$ cat src/rtl/led_scan_pkg.sv
// Shared types and constants for the LED array row scanner.
package led_scan_pkg;

  typedef enum logic [1:0] {
    IDLE,
    BLANKING,
    SHOW
  } scan_state_t;

  localparam int FRAME_W  = 36;
  localparam int ROW_W    = 4;
  localparam int NUM_ROWS = 8;
  localparam logic [ROW_W-1:0] LAST_ROW = 4'd7;

  // Timer must hold the larger of DWELL-1 and BLANK-1; never narrower than 1 bit.
  function automatic int timer_width(input int dwell, input int blank);
    int m;
    m = (dwell > blank) ? dwell : blank;
    return (m <= 1) ? 1 : $clog2(m);
  endfunction

endpackage

$ cat src/rtl/led_scan_controller_scan_timer.sv
// Loadable down-counter shared by the blanking and show phases; load wins over run.
module scan_timer #(
  parameter int W = 10
) (
  input  logic         clk,
  input  logic         rst_n,
  input  logic         load,
  input  logic [W-1:0] load_val,
  input  logic         run,
  output logic         zero
);

  logic [W-1:0] count;

  always_ff @(posedge clk or negedge rst_n) begin
    if (!rst_n) begin
      count <= '0;
    end else if (load) begin
      count <= load_val;
    end else if (run && (count != '0)) begin
      count <= count - 1'b1;
    end
  end

  assign zero = (count == '0);

endmodule

$ cat src/rtl/led_scan_controller.sv
// Row scanner for the 8-row LED array: blank/show sequencing, double-buffered
// frame with valid/ready load and tear-free swap at the end of row 7.
module led_scan_controller
  import led_scan_pkg::*;
#(
  parameter int DWELL = 1024,
  parameter int BLANK = 16
) (
  input  logic               CLOCK,
  input  logic               RESET,
  input  logic               enable,
  input  logic [FRAME_W-1:0] frame_in,
  input  logic               frame_valid,
  output logic               frame_ready,
  output logic [FRAME_W-1:0] frame_out,
  output logic [ROW_W-1:0]   COUNT,
  output logic               blank,
  output logic               frame_start,
  output logic               swap_done,
  output scan_state_t        state
);

  localparam int TW = timer_width(DWELL, BLANK);
  localparam logic [TW-1:0] BLANK_LOAD = TW'(BLANK - 1);
  localparam logic [TW-1:0] DWELL_LOAD = TW'(DWELL - 1);

  // Handshake: a frame transfers on any edge where frame_valid and frame_ready
  // are both high; frame_ready is itself the shadow-empty flag, and the source
  // must hold frame_in/frame_valid while frame_ready is low.
  logic [FRAME_W-1:0] shadow;
  logic               tmr_load;
  logic               tmr_run;
  logic               tmr_zero;
  logic [TW-1:0]      tmr_val;

  scan_timer #(.W(TW)) u_timer (
    .clk      (CLOCK),
    .rst_n    (RESET),
    .load     (tmr_load),
    .load_val (tmr_val),
    .run      (tmr_run),
    .zero     (tmr_zero)
  );

  // Timer is reloaded on every state change so it never under-runs.
  always_comb begin
    tmr_load = 1'b0;
    tmr_val  = '0;
    tmr_run  = (state != IDLE);
    case (state)
      IDLE: begin
        if (enable) begin
          tmr_load = 1'b1;
          tmr_val  = BLANK_LOAD;
        end
      end
      BLANKING: begin
        if (!enable) begin
          tmr_load = 1'b1;
        end else if (tmr_zero) begin
          tmr_load = 1'b1;
          tmr_val  = DWELL_LOAD;
        end
      end
      SHOW: begin
        if (!enable) begin
          tmr_load = 1'b1;
        end else if (tmr_zero) begin
          tmr_load = 1'b1;
          tmr_val  = BLANK_LOAD;
        end
      end
      default: ;
    endcase
  end

  always_ff @(posedge CLOCK or negedge RESET) begin
    if (!RESET) begin
      state       <= IDLE;
      COUNT       <= '0;
      blank       <= 1'b1;
      frame_out   <= '0;
      frame_ready <= 1'b1;
      shadow      <= '0;
      frame_start <= 1'b0;
      swap_done   <= 1'b0;
    end else begin
      frame_start <= 1'b0;
      swap_done   <= 1'b0;
      if (frame_valid && frame_ready) begin
        shadow      <= frame_in;
        frame_ready <= 1'b0;
      end
      case (state)
        IDLE: begin
          blank <= 1'b1;
          COUNT <= '0;
          if (enable) state <= BLANKING;
        end
        BLANKING: begin
          if (!enable) begin
            state <= IDLE;
            COUNT <= '0;
            blank <= 1'b1;
          end else if (tmr_zero) begin
            state       <= SHOW;
            blank       <= 1'b0;
            frame_start <= (COUNT == '0);
          end
        end
        SHOW: begin
          if (!enable) begin
            state <= IDLE;
            COUNT <= '0;
            blank <= 1'b1;
          end else if (tmr_zero) begin
            state <= BLANKING;
            blank <= 1'b1;
            if (COUNT == LAST_ROW) begin
              COUNT <= '0;
              // A frame accepted on this same edge sees frame_ready=1 here and waits a frame.
              if (!frame_ready) begin
                frame_out   <= shadow;
                frame_ready <= 1'b1;
                swap_done   <= 1'b1;
              end
            end else begin
              COUNT <= COUNT + 1'b1;
            end
          end
        end
        default: state <= IDLE;
      endcase
    end
  end

endmodule

$ cat config.mk
export PLATFORM = ihp-sg13g2
export DESIGN_NAME = led_scan_controller
export DESIGN_NICKNAME = d
export VERILOG_FILES = /design/src/rtl/led_scan_pkg.sv /design/src/rtl/led_scan_controller_scan_timer.sv /design/src/rtl/led_scan_controller.sv
export SDC_FILE = /design/constraint.sdc
export NUM_CORES = 1
export LEC_CHECK = 0
export BUFFER_PORTS_ARGS = -buffer_cell sg13g2_buf_4
export CELL_PAD_IN_SITES_DETAIL_PLACEMENT = 2
export CELL_PAD_IN_SITES_GLOBAL_PLACEMENT = 2
export CORE_AREA = 18 18 147 182
export CTS_CLUSTER_SIZE = 8
export DETAILED_ROUTE_END_ITERATION = 8
export DIE_AREA = 0 0 165 200
export GPL_TIMING_DRIVEN = 0
export HOLD_SLACK_MARGIN = 0.12
export PLACE_DENSITY = 0.77
export SETUP_SLACK_MARGIN = 0.5
export SLEW_MARGIN = 20
export SYNTH_ARGS = -nofsm -noshare
export SYNTH_HDL_FRONTEND = slang
export SYNTH_SLANG_ARGS = --single-unit
$ cat constraint.sdc
create_clock -name CLOCK -period 1.3 [get_ports CLOCK]
set_input_delay 0.195 -clock CLOCK [delete_from_list [all_inputs] [get_ports CLOCK]]
set_output_delay 0.195 -clock CLOCK [all_outputs]
set_load 0.1 [all_outputs]
# [Word-level counts from Yosys, hierarchy flattened]
# Index checks and enable logic that the tools add are counted.
[totals] register_bits=92 in_bits=40 out_inout_bits=46 word_cells=75
[op_classes] addsub=2 eq_ne=7 mux=42 bitwise=1 n_reduce_logical=14
[op_table] cell="two-way mux 10 bit" count=4
[op_table] cell="one-hot mux 10 bit (3 select lines)" count=1
[op_table] cell="two-way mux 4 bit" count=7
[op_table] cell="two-way mux 1 bit" count=21
[op_table] cell="one-hot mux 4 bit (3 select lines)" count=1
[op_table] cell="zero test 10 bit" count=1
[op_table] cell="two-way mux 2 bit" count=5
[op_table] cell="nonzero test 10 bit" count=1
[op_table] cell="subtractor 10 x 1 -> 10 bit (second input constant)" count=1
[op_table] cell="AND reduction 3 bit" count=3
[op_table] cell="!= test 3 bit (second input constant)" count=2
[op_table] cell="one-hot mux 2 bit (3 select lines)" count=1
[op_table] cell="AND reduction 5 bit" count=1
[op_table] cell="adder 4 x 1 -> 4 bit (second input constant)" count=1
[op_table] cell="equality test 4 x 3 -> 1 bit (second input constant)" count=1
[op_table] cell="zero test 4 bit" count=1
[op_table] cell="!= test 2 bit (second input constant)" count=2
[op_table] cell="nonzero test 2 bit" count=2
[op_table] cell="one-hot mux 1 bit (3 select lines)" count=1
[op_table] cell="nonzero test 3 bit" count=1
[op_table] cell="equality test 2 x 1 -> 1 bit (second input constant)" count=1
[op_table] cell="equality test 2 bit (second input constant)" count=1
[op_table] cell="logical AND 1 bit" count=2
[op_table] cell="zero test 2 bit" count=1
[op_table] cell="other kinds (3)" count=3

# [Logic depth before layout (Yosys ltp)]
# Gate-level depths: netlist of run 1.
[depth] depth_word=7 mapped_depth=7 ltp_nobuf=4

# [Modules after synthesis]
# Synthesis of run 1 repeated with hierarchy kept, for this count alone.
[unflattened] cells_unflattened=287 hier_area_um2=7112.2
[by_module_without_submodules] module="led_scan_controller" n_inst=1 cells_each=214 area_per_inst_um2=6025.6 seq_area_each_um2=4017.1
[by_module_without_submodules] module="scan_timer" n_inst=1 cells_each=73 area_per_inst_um2=1086.6 seq_area_each_um2=489.9

# [Worst setup path after synthesis of run 1]
# No wires, ideal clock.
[synth_timing] path_kind="register to register" from="register state[1]" to="register frame_out[0]" setup_time_ps=124 t_arrival_ps=1372 t_required_ps=1176 path_slack_ps=-196 stages_incl_launch_ff=8 path_buffers=3 period_less_slack_ps=1496 path_cell_list="dfrbpq_1 -> and2_1 -> buf_1 -> nand4_1 -> or3_1 -> buf_4 -> buf_4 -> mux2_1"
[synth_via] elab_chain_len=2
[synth_rtl] item="from (decl)" line="led_scan_controller.sv:20" source="output scan_state_t state"
[synth_rtl] item="from (signal assigned)" line="led_scan_controller.sv:79" source="state <= IDLE;"
[synth_rtl] item="from (signal assigned)" line="led_scan_controller.sv:98" source="if (enable) state <= BLANKING;"
[synth_rtl] item="from (signal assigned)" line="led_scan_controller.sv:102" source="state <= IDLE;"
[synth_rtl] item="equality test 2 bit" line="led_scan_controller.sv:94" source="case (state)"
[synth_rtl] item="AND reduction 5 bit (no line)"
[synth_rtl] item="to (signal assigned)" line="led_scan_controller.sv:123" source="frame_out <= shadow;"
[synth_rtl] item="to (decl)" line="led_scan_controller.sv:15" source="output logic [FRAME_W-1:0] frame_out,"
# No other way between the ends.
# A chain may end at the register's enable or synchronous reset.

# [Worst setup path in the final report of run 1]
[layout_timing] from="register u_timer.count[1]" to="register COUNT[1]"
[layout_via] elab_chain_len=3
[layout_rtl] item="from (decl)" line="led_scan_controller_scan_timer.sv:13" source="logic [W-1:0] count;"
[layout_rtl] item="from (signal assigned)" line="led_scan_controller_scan_timer.sv:19" source="count <= load_val;"
[layout_rtl] item="from (signal assigned)" line="led_scan_controller_scan_timer.sv:21" source="count <= count - 1'b1;"
[layout_rtl] item="zero test 10 bit" line="led_scan_controller_scan_timer.sv:25" source="assign zero = (count == '0);"
[layout_rtl] item="!= test 3 bit (no line)"
[layout_rtl] item="AND reduction 3 bit (no line)"
[layout_rtl] item="to (signal assigned)" line="led_scan_controller.sv:128" source="COUNT <= COUNT + 1'b1;"
[layout_rtl] item="to (decl)" line="led_scan_controller.sv:16" source="output logic [ROW_W-1:0] COUNT,"
# No other way between the ends.

==> flow_summary.toml, run 1 <==
[status]
status = "complete, but fails checks"
violations = "max-fanout violations, negative setup slack"

[worst_setup_path]
critical_path.endpoint = "COUNT[1]"
crit_arrival_ns = 2.09
required_ns = 1.46
r2r-end = "COUNT[1]"
critPathLaunchType = "register"
r2r_start = "u_timer.count[1]"
startpoint = "u_timer.count[1]"
worstSetupPathType = "register to register"
worstSetupEndpointType = "register"
rr_worst_depth = 15
worst-r2r-setup-slack_ns = -0.63
path_max_fanout = 8

[drt]
routed_via_density = 6.719
wl_per_cell_um = 50.89
drtAntennaViolNets = 0
drt_first_pass_iters = 6
wl_mm = 29.01
wl_metal2_mm = 15.75
top_layer = "Metal4"
vias = 3830
drt-initial-drc-count = 288
metal4_wirelength_mm = 1.561
drc = 0
wl_metal3_mm = 11.69

[global_route]
grt_pass1_wl_mm = 35.05
overflow = 0
grt_max_degree = 17
grt_pass1_vias = 3937
grt_usage = 0.1009
antenna_found_initial = 0

[synth]
ys.flop_type = "dfrbpq_1"
yosysTopAreaCellShare = 0.6301
synth_largest_area_cell = "dfrbpq_1"
ys_seq_area_frac = 0.6301
synth_cell_types = 26
yosysWarnings = 1
ys_ff_latch = 92
yosys-top-cells-area = "dfrbpq_1 (63%), mux2_1 (19%), o21ai_1 (2.2%)"
syn_nets = 346
synthCells = 306
synth_area_mm2 = 0.007152
avgSynthCellArea_um2 = 23.37

[floorplan]
core_mm2 = 0.02091
die_w_um = 165
die-area_mm2 = 0.03300
start_util = 0.3421
die_h_um = 200
io_pins = 86
n_tap_cell = 0
row_count = 43

[power]
irDropWorstVdd_mv = 6.664
power_leakage_nw = 670.7
power_mw = 7.906
powerDensity_mw_per_mm2 = 598.5

[clock_network]
h-tree-depth = 4
cts.clk_slew.worst_paths_ns = 0.03
clk_path_buf_depth = 2
cts.sinks = 92
cts_buffers = 17
clk_latency_ns = 0.31
cts_tree = "built"
clock-root-buffer = "buf_8"

[layout]
drive_gt1_frac = 0.3930
area.growth.synth_to_final_pct = 84.70
n_fill_cell = 986
final_common_cell = "buf_1"
layout.nets = 598
diodes = 0
layout_common_cells = "buf_1 (85), buf_16 (76), mux2_1 (73)"

[timing]
worst_pin_slew_ns = 0.4200
layout_min_cycle_time_ns = 1.927
maxSlewHeadroom = 0.8325
setup_viol = 54
rsz0062_at_grt = "true"
clock.fmax_ghz = 0.5190
drv_fanout = 1
clock_skew_ns = 0.006592
fin_setup_tns_ns = -11.72
setup_slack_ns = -0.6267
final_max_slew_viol_count = 0
finalHoldViolCount = 0
fin_crit_sh = 1.482

[job]
drv_cap = 0

[placed_design]
portBuffers = 85
hpwlAfterDp_mm = 12.04
place_ws_ns = -0.8095
globalplace.congestion = 0.4553

[worst_hold_path]
hold_class = "primary input to register"
## flip-flops by register name (all words and copies together), names as in the netlist
name / count
blank: 1
frame_start: 1
shadow: 36
state: 2
frame_out: 36
COUNT: 4
frame_ready: 1
swap_done: 1
u_timer.count: 10
## layer usage
metal,track usage,vias to the layer above
Metal5,0,-
Metal4,0.001368,0
Metal3,0.1445,173
Metal2,0.2713,1964
Metal1,-,1693
## cells in the mapped netlist (3+ instances only)
| cell type | count |
|---|---|
| nand2b_1 | 3 |
| a21o_1 | 5 |
| buf_1 | 10 |
| or3_1 | 7 |
| dfrbpq_1 | 92 |
| a22oi_1 | 3 |
| inv_1 | 13 |
| mux2_1 | 73 |
| a21oi_1 | 15 |
| buf_4 | 4 |
| nand2_1 | 12 |
| nand4_1 | 7 |
| nand3_1 | 3 |
| nor2_1 | 6 |
| nor3_1 | 8 |
| nor4_1 | 7 |
| nor2b_1 | 3 |
| and2_1 | 6 |
| o21ai_1 | 17 |
| or2_1 | 3 |
## through the flow
stage          utilization  instance area (um2)  hold slack (ns)  std cells
3_5_place_dp        0.4226                 8836           0.3028        421
6_report            0.6318                13210           0.1779        570
3_3_place_gp        0.4122                 8618           0.3000        391
5_1_grt             0.6318                13210           0.1718        570
2_1_floorplan            -                 7385           0.2884        306
4_1_cts             0.5952                12450           0.1489        544
## worst min path at each step
stage,start,to,slack (ns),depth (start not counted)
3_5_place_dp,COUNT[3],COUNT[3],0.30,2
4_1_cts,frame_valid,frame_ready,0.15,3
5_1_grt,frame_valid,frame_ready,0.17,3
2_1_floorplan,RESET,COUNT[3],0.29,0
6_report,frame_valid,frame_ready,0.18,3
3_3_place_gp,COUNT[3],COUNT[3],0.30,2
## logic make-up after synthesis
logic type | Yosys count | share of synthesized area
buffers and inverters | 29 | 0.03070
DFF | 92 | 0.6301
xor gates and xnor gates | 1 | 0.002029
and+or+nand+nor | 69 | 0.09386
AOI/OAI and AO/OA | 42 | 0.05808
muxes | 73 | 0.1852
## cell type report
cell class,count,area [um2],share of cell area
multi-input combinational,185,2562,0.1939
buffer,16,415.5,0.03145
inverter,13,83.46,0.006318
sequential,92,4590,0.3475
clock inverter,4,21.77,0.001648
timing repair buffer,233,4716,0.3570
clock buffer,27,821.9,0.06222
## worst max-delay path, cell delays in order (launching register included)
cell and delay [ns]:
dfrbpq_1 0.20, buf_8 0.10, nor4_2 0.18, buf_2 0.14, buf_8 0.08, buf_8 0.07, buf_8 0.06, buf_1 0.07
buf_1 0.08, buf_1 0.07, buf_1 0.08, buf_1 0.08, buf_2 0.08, nand4_1 0.15, or4_1 0.27, o21ai_1 0.07
## report_power, final
part,internal (mW),switching [mW]
sequential,4.04,0.108
clock,1.94,1.06
combinational,0.376,0.382
## timing repair
| item | in CTS | in global routing |
|---|---|---|
| setup endpoints to repair | 145 | 146 |
| gates resized for setup | 190 | 49 |
| hold buffers | 36 | 0 |
| endpoints found under the hold margin | 36 | 0 |
| setup buffers | 56 | 26 |
| pin swaps | 6 | 7 |
No activity file was read; power rests on OpenSTA's default activity.
==> run 2, diff against run 1 <==
--- a/config.mk
+++ b/config.mk
@@ -8,15 +8,16 @@
 export BUFFER_PORTS_ARGS = -buffer_cell sg13g2_buf_4
 export CELL_PAD_IN_SITES_DETAIL_PLACEMENT = 2
 export CELL_PAD_IN_SITES_GLOBAL_PLACEMENT = 2
-export CORE_AREA = 18 18 147 182
+export CORE_AREA = 18 18 145 180
 export CTS_CLUSTER_SIZE = 8
 export DETAILED_ROUTE_END_ITERATION = 8
-export DIE_AREA = 0 0 165 200
+export DIE_AREA = 0 0 163 198
 export GPL_TIMING_DRIVEN = 0
 export HOLD_SLACK_MARGIN = 0.12
-export PLACE_DENSITY = 0.77
+export PLACE_DENSITY = 0.78
 export SETUP_SLACK_MARGIN = 0.5
 export SLEW_MARGIN = 20
 export SYNTH_ARGS = -nofsm -noshare
 export SYNTH_HDL_FRONTEND = slang
+export SYNTH_HIERARCHICAL = 1
 export SYNTH_SLANG_ARGS = --single-unit
==> run 2 against run 1 <==
Compared with the run above: largest cell class unchanged; largest power group unchanged; setup slack worse by 0.24 ns; combinational power is 130% higher; synthesized cell count is 6.2% lower; the run still ends with max-fanout violations, negative setup slack unresolved; global-route usage is 1.2 points lower; hold slack worse by 0.0046 ns; routed wire length is 20% lower.
==> flow_summary.toml, run 2 <==
[power]
p_sw_frac = 0.2164
power_mw = 8.976
p_seq_frac = 0.481
p_comb_frac = 0.197
powerDensity_mw_per_mm2 = 682.3
clockPowerShare = 0.322
power.internal_mw = 7.033
power_leakage_nw = 632.6
net-switching-power_mw = 1.942
irDropWorstVdd_mv = 13.66

[timing]
setup_slack_ns = -0.8701
setup_viol = 56
fin_setup_tns_ns = -27.12
rsz0062_at_grt = "true"
drv_fanout = 1
maxSlewHeadroom = 0.8954
fin_crit_sh = 1.669
clock_skew_ns = 0.005915
worst_pin_slew_ns = 0.2623
layout_min_cycle_time_ns = 2.170
finalHoldViolCount = 0
final_max_slew_viol_count = 0
clock.fmax_ghz = 0.4608

[clock_network]
cts.clk_slew.worst_paths_ns = 0.03
clk_path_buf_depth = 2
clock-root-buffer = "buf_8"
clk_latency_ns = 0.30
cts_tree = "built"
h-tree-depth = 4
cts.sinks = 92
cts_buffers = 17

[floorplan]
die_h_um = 198
io_pins = 86
core_mm2 = 0.02012
die-area_mm2 = 0.03227
n_tap_cell = 0
row_count = 42
die_w_um = 163
start_util = 0.3535

[synth]
synth_compound_area_frac = 0.04563
ys_ff_latch = 92
synth_area_mm2 = 0.007112
ys.flop_type = "dfrbpq_1"
synthCells = 287
yosys-top-cells-area = "dfrbpq_1 (63%), mux2_1 (17%), mux2_2 (2.0%)"
synthTopCellsByCount = "dfrbpq_1 (92), mux2_1 (67), inv_1 (17)"
yosys.area_share.simple = 0.07679
yosysTopAreaCellShare = 0.6337
avgSynthCellArea_um2 = 24.78
synth_largest_area_cell = "dfrbpq_1"
yosysMostFrequentCell = "dfrbpq_1"
synth_xor_area_frac = 0
synth_comb_area_leader = "multiplexers"
synthMuxAreaShare = 0.1906
yosysWarnings = 4
syn_nets = 327
synth_cell_types = 30
ys_seq_area_frac = 0.6337

[worst_setup_path]
path_common_cell = "buf_1"
critical_path.endpoint = "u_timer/count[0]"
rr_worst_depth = 23
worstSetupPathType = "register to register"
crit_path_cell_trace = "nor3_2 -> buf_2 -> nand3_1 -> buf_1 -> buf_1 -> buf_2 -> buf_2 -> buf_1 -> buf_1 -> buf_2 -> buf_1 -> buf_1 -> buf_1 -> buf_1 -> buf_1 -> buf_1 -> buf_2 -> buf_1 -> buf_1 -> buf_1 -> buf_2 -> nand2b_1 -> a22oi_1"
critPathLaunchType = "register"
path_max_fanout = 2
worst-r2r-setup-slack_ns = -0.87
crit_path_max_incr_delay_ns = 0.20
startpoint = "u_timer/count[2]"
worstSetupEndpointType = "register"
required_ns = 1.47
cpMaxStageDelayCell = "dfrbpq_1"
r2r_start = "u_timer/count[2]"
crit_arrival_ns = 2.34
r2r-end = "u_timer/count[0]"

[global_route]
antenna_found_initial = 0
grt_usage = 0.08884
grt_max_degree = 17
grt_pass1_vias = 3517
grt_pass1_wl_mm = 30.57
overflow = 0

[layout]
layout_common_cells = "buf_16 (84), buf_1 (77), mux2_1 (67)"
drive_gt1_frac = 0.4486
area.growth.synth_to_final_pct = 84.95
design_area_mm2 = 0.01315
final_cell_count_no_fill = 555
layout.nets = 585
diodes = 0
top_regs = "frame_out: 36 flops, shadow: 36 flops, u_timer/count: 10 flops"
final_common_cell = "buf_16"

[drt]
drt-initial-drc-count = 221
drtAntennaViolNets = 0
drc = 0
drt_first_pass_iters = 4
vias = 3408
wl_mm = 23.30
routed_via_density = 6.141
wl_per_cell_um = 41.98

[placed_design]
hpwlAfterDp_mm = 11.30
place_area_mm2 = 0.008658
globalplace.congestion = 0.5022
place_ws_ns = -1.320
portBuffers = 85
dp_cells = 403

[status]
violations = "max-fanout violations, negative setup slack"
status = "complete, but fails checks"

[job]
drv_cap = 0

[worst_hold_path]
whs_path_depth = 3
hold_class = "primary input to register"
==> run 2: changes by cell type after synthesis, moves of 3 or more <==
cell	before	now
buf_16	0	3
o21ai_1	17	10
nand4_1	7	4
and2_1	6	2
buf_1	10	1
and3_1	0	3
mux2_2	0	7
or3_1	7	1
a22oi_1	3	6
nor4_1	7	2
buf_8	0	3
inv_1	13	17
nand3_1	3	9
mux2_1	73	67
==> run 2: how the worst min path moves through the flow <==
| stage | from | to | slack, ns |
|---|---|---|---|
| floorplan | RESET | COUNT[0] | 0.29 |
| global placement | blank | blank | 0.30 |
| detailed placement | blank | blank | 0.31 |
| CTS | enable | state[1] | 0.13 |
| global route | enable | state[0] | 0.17 |
| finish | enable | state[0] | 0.17 |
==> run 2: final cells by class <==
class	instances	area (um2)
Buffer	13	450.0
Clock buffer	25	807.4
Clock inverter	4	21.77
Fill cell	902	6964
Inverter	18	123.4
Multi-Input combinational cell	164	2317
Sequential cell	92	4598
Timing Repair Buffer	239	4837
==> run 2: metal layers <==
layer   vias up  wire length, um  part of all wire  GRT usage
Metal5        -                0                 0          0
Metal4        0              694             0.030  0.0002778
Metal3       85             8194              0.35     0.1142
Metal2     1707            14410              0.62     0.2567
Metal1     1616                -                 -          -
==> run 2: kinds of logic (layout without fill, tap and decap cells) <==
logic type | count (synthesis) | in the layout
flip-flops | 92 | 92
AND/OR/NAND/NOR | 57 | 57
AO/OA/AOI/OAI | 33 | 33
multiplexers | 74 | 74
buffers and inverters | 31 | 299
==> run 2: critical path, delay by kind of cell, from the launching register on <==
kind / cells / cell delay, ns
buffers and inverters: 19 / 1.46
DFF: 1 / 0.20
and+or+nand+nor: 3 / 0.33
AOI/OAI and AO/OA: 1 / 0.06
==> run 2: what timing repair did <==
| action | CTS | global route |
|---|---|---|
| hold endpoints to repair | 38 | 0 |
| resized for setup | 190 | 67 |
| pin swaps | 8 | 14 |
| endpoints found under the setup margin | 192 | 170 |
| hold buffers | 38 | 0 |
| setup buffers | 53 | 32 |
==> run 2: power groups by stage <==
stage          Sequential [mW]  Clock, mW  Combinational, mW
2_1_floorplan             4.32          0              0.533
3_3_place_gp              4.30          0              0.800
3_5_place_dp              4.30          0              0.887
4_1_cts                   4.28       2.89               1.23
5_1_grt                   4.34       3.03               1.87
6_report                  4.32       2.89               1.77
==> run 2: through the flow <==
stage / util / hold slack (ns)
after floorplan: - / 0.2916
after global placement: 0.4192 / 0.3043
after detailed placement: 0.4304 / 0.3054
after CTS: 0.6083 / 0.1336
after global routing: 0.6539 / 0.1699
final: 0.6539 / 0.1733
==> run 3, diff against run 2 <==
==> constraint.sdc (replaced) <==
create_clock -name CLOCK -period 1.7 [get_ports CLOCK]
set_input_delay 0.255 -clock CLOCK [delete_from_list [all_inputs] [get_ports CLOCK]]
set_output_delay 0.255 -clock CLOCK [all_outputs]
set_load 0.1 [all_outputs]
==> run 3 against run 2 <==
Compared with the run above: design area decreased by 18%; clock-buffer cell count up 2; clock power is 25% lower; hold slack lost 0.027 ns; critical path depth decreased by 3; final cell count shrank 12%; critical endpoint is now u_timer/count[6]; via count down 12%; die area did not move; the flow still finishes with violations (max-fanout violations, negative setup slack).
==> flow_summary.toml, run 3 (synthesis gave the netlist of run 2 again) <==
[layout]
final_cell_count_no_fill = 487
drive_gt1_frac = 0.4168
n_fill_cell = 1116
diodes = 0
final_common_cell = "buf_4"
layout_common_cells = "buf_4 (87), dfrbpq_1 (86), mux2_1 (67)"
top_regs = "frame_out: 36 flops, shadow: 36 flops, u_timer/count: 10 flops"
area.growth.synth_to_final_pct = 52.53
layout.nets = 515
utilization = 0.5392

[timing]
rsz0062_at_grt = "true"
setup_slack_ns = -0.2386
finalHoldViolCount = 0
clock.fmax_ghz = 0.5158
layout_min_cycle_time_ns = 1.939
clock_skew_ns = 0.005452
worst_pin_slew_ns = 0.2684
setup_viol = 46
holdWs_ns = 0.1460
maxSlewHeadroom = 0.8930
fin_setup_tns_ns = -4.509
final_max_slew_viol_count = 0
fin_crit_sh = 1.140
drv_fanout = 1

[worst_hold_path]
min-delay-start = "frame_valid"
hold_class = "primary input to register"

[floorplan]
start_util = 0.3535
row_count = 42
n_tap_cell = 0
die_w_um = 163
die-area_mm2 = 0.03227
die_h_um = 198
io_pins = 86
core_mm2 = 0.02012

[worst_setup_path]
r2r-end = "u_timer/count[6]"
path_common_cell = "buf_2"
required_ns = 1.88
worstSetupEndpointType = "register"
worstSetupPathType = "register to register"
startpoint = "u_timer/count[2]"
cp.depth = 20
crit_arrival_ns = 2.11
path_max_fanout = 2
rr_worst_depth = 20
r2r_start = "u_timer/count[2]"
worst-r2r-setup-slack_ns = -0.24
cpMaxStageDelayCell = "dfrbpq_1"
critPathLaunchType = "register"
crit_path_max_incr_delay_ns = 0.20
critPathBufInv = 16
critical_path.endpoint = "u_timer/count[6]"
crit_family = "buffers and inverters"
crit_path_cell_trace = "nor3_2 -> buf_1 -> buf_1 -> buf_1 -> buf_1 -> buf_1 -> buf_1 -> buf_2 -> buf_2 -> buf_2 -> buf_2 -> buf_1 -> buf_2 -> buf_2 -> buf_2 -> buf_2 -> buf_8 -> nand4_1 -> a22oi_1 -> o21ai_1"

[status]
status = "complete, but fails checks"
violations = "max-fanout violations, negative setup slack"

[placed_design]
portBuffers = 85
dp_cells = 404
hpwlAfterDp_mm = 11.30
globalplace.congestion = 0.5174

[clock_network]
cts.clk_slew.worst_paths_ns = 0.03
cts.sinks = 92
cts_tree = "built"
clk_latency_ns = 0.30
clk_path_buf_depth = 2
clock-root-buffer = "buf_8"
cts_buffers = 17
h-tree-depth = 4

[drt]
vias = 3013
drt-initial-drc-count = 137
wl_mm = 17.74
drc = 0
routed_via_density = 6.187
drt_first_pass_iters = 4
drtAntennaViolNets = 0
wl_per_cell_um = 36.43

[global_route]
grt_usage = 0.07249
grt_pass1_wl_mm = 25.58
overflow = 0
grt_pass1_vias = 3348
use_metal2 = 0.1900
use_metal4 = 0.002917
use_metal3 = 0.1063
top_usage_layer = "Metal2"
antenna_found_initial = 0
grt_max_degree = 17

[power]
net-switching-power_mw = 1.444
power.internal_mw = 5.543
power_mw = 6.988
p_seq_frac = 0.469
p_comb_frac = 0.219
p_sw_frac = 0.2066
irDropWorstVdd_mv = 16.92
clockPowerShare = 0.312
powerDensity_mw_per_mm2 = 644.1
power_leakage_nw = 691.5

[job]
drv_cap = 0
-- run 3: changes by cell type in the layout (fill, tap and decap cells not counted), sizes merged --
| cell | change |
|---|---|
| dlygate4sd3 | -36 |
| buf | -32 |
-- run 3: worst min-delay path by stage --
stage,to,cells after the start
after floorplan,blank,1
after global placement,COUNT[3],2
after detailed placement,COUNT[3],2
after CTS,shadow[5],2
after global routing,frame_ready,3
final,frame_ready,3
-- run 3: per-stage QoR --
stage / setup WS (ns) / area [um2]
final: -0.2386 / 10850
after global routing: -0.3332 / 10850
after CTS: 0.06276 / 10230
after detailed placement: -0.9453 / 8602
after global placement: 0.008241 / 8370
after floorplan: 0.2302 / 7136
-- run 3: cell type report --
cell class,instances,area [um2],share of cell area
inverter,18,117.9,0.01087
clock inverter,4,21.77,0.002007
timing repair buffer,169,2709,0.2497
sequential,92,4518,0.4165
multi-input combinational,164,2335,0.2153
clock buffer,27,821.9,0.07577
buffer,13,324.8,0.02994
-- run 3: power by group through the flow --
| stage | sequential [mW] | combinational (mW) | clock (mW) |
|---|---|---|---|
| 2_1_floorplan | 3.30 | 0.403 | 0 |
| 3_3_place_gp | 3.28 | 0.606 | 0 |
| 3_5_place_dp | 3.29 | 0.687 | 0 |
| 4_1_cts | 3.26 | 1.04 | 2.21 |
| 5_1_grt | 3.29 | 1.61 | 2.31 |
| 6_report | 3.28 | 1.53 | 2.18 |
-- run 3: metal layers --
| layer | up-vias | wire length [um] |
|---|---|---|
| Metal1 | 1478 | - |
| Metal2 | 1483 | 10010 |
| Metal3 | 50 | 7296 |
| Metal4 | 2 | 429 |
| Metal5 | - | 6 |
-- run 3: worst min-delay path: stages --
cell     delay [ns]
buf_4          0.06
inv_1          0.05
a21oi_2        0.05
-- run 3: timing repair --
action / 4_1_cts / 5_1_grt
pin swaps: 18 / 15
hold buffers: 1 / 1
setup endpoints to repair: 80 / 77
resized for setup: 61 / 60
endpoints found under the hold margin: 1 / 1
setup buffers: 36 / 14
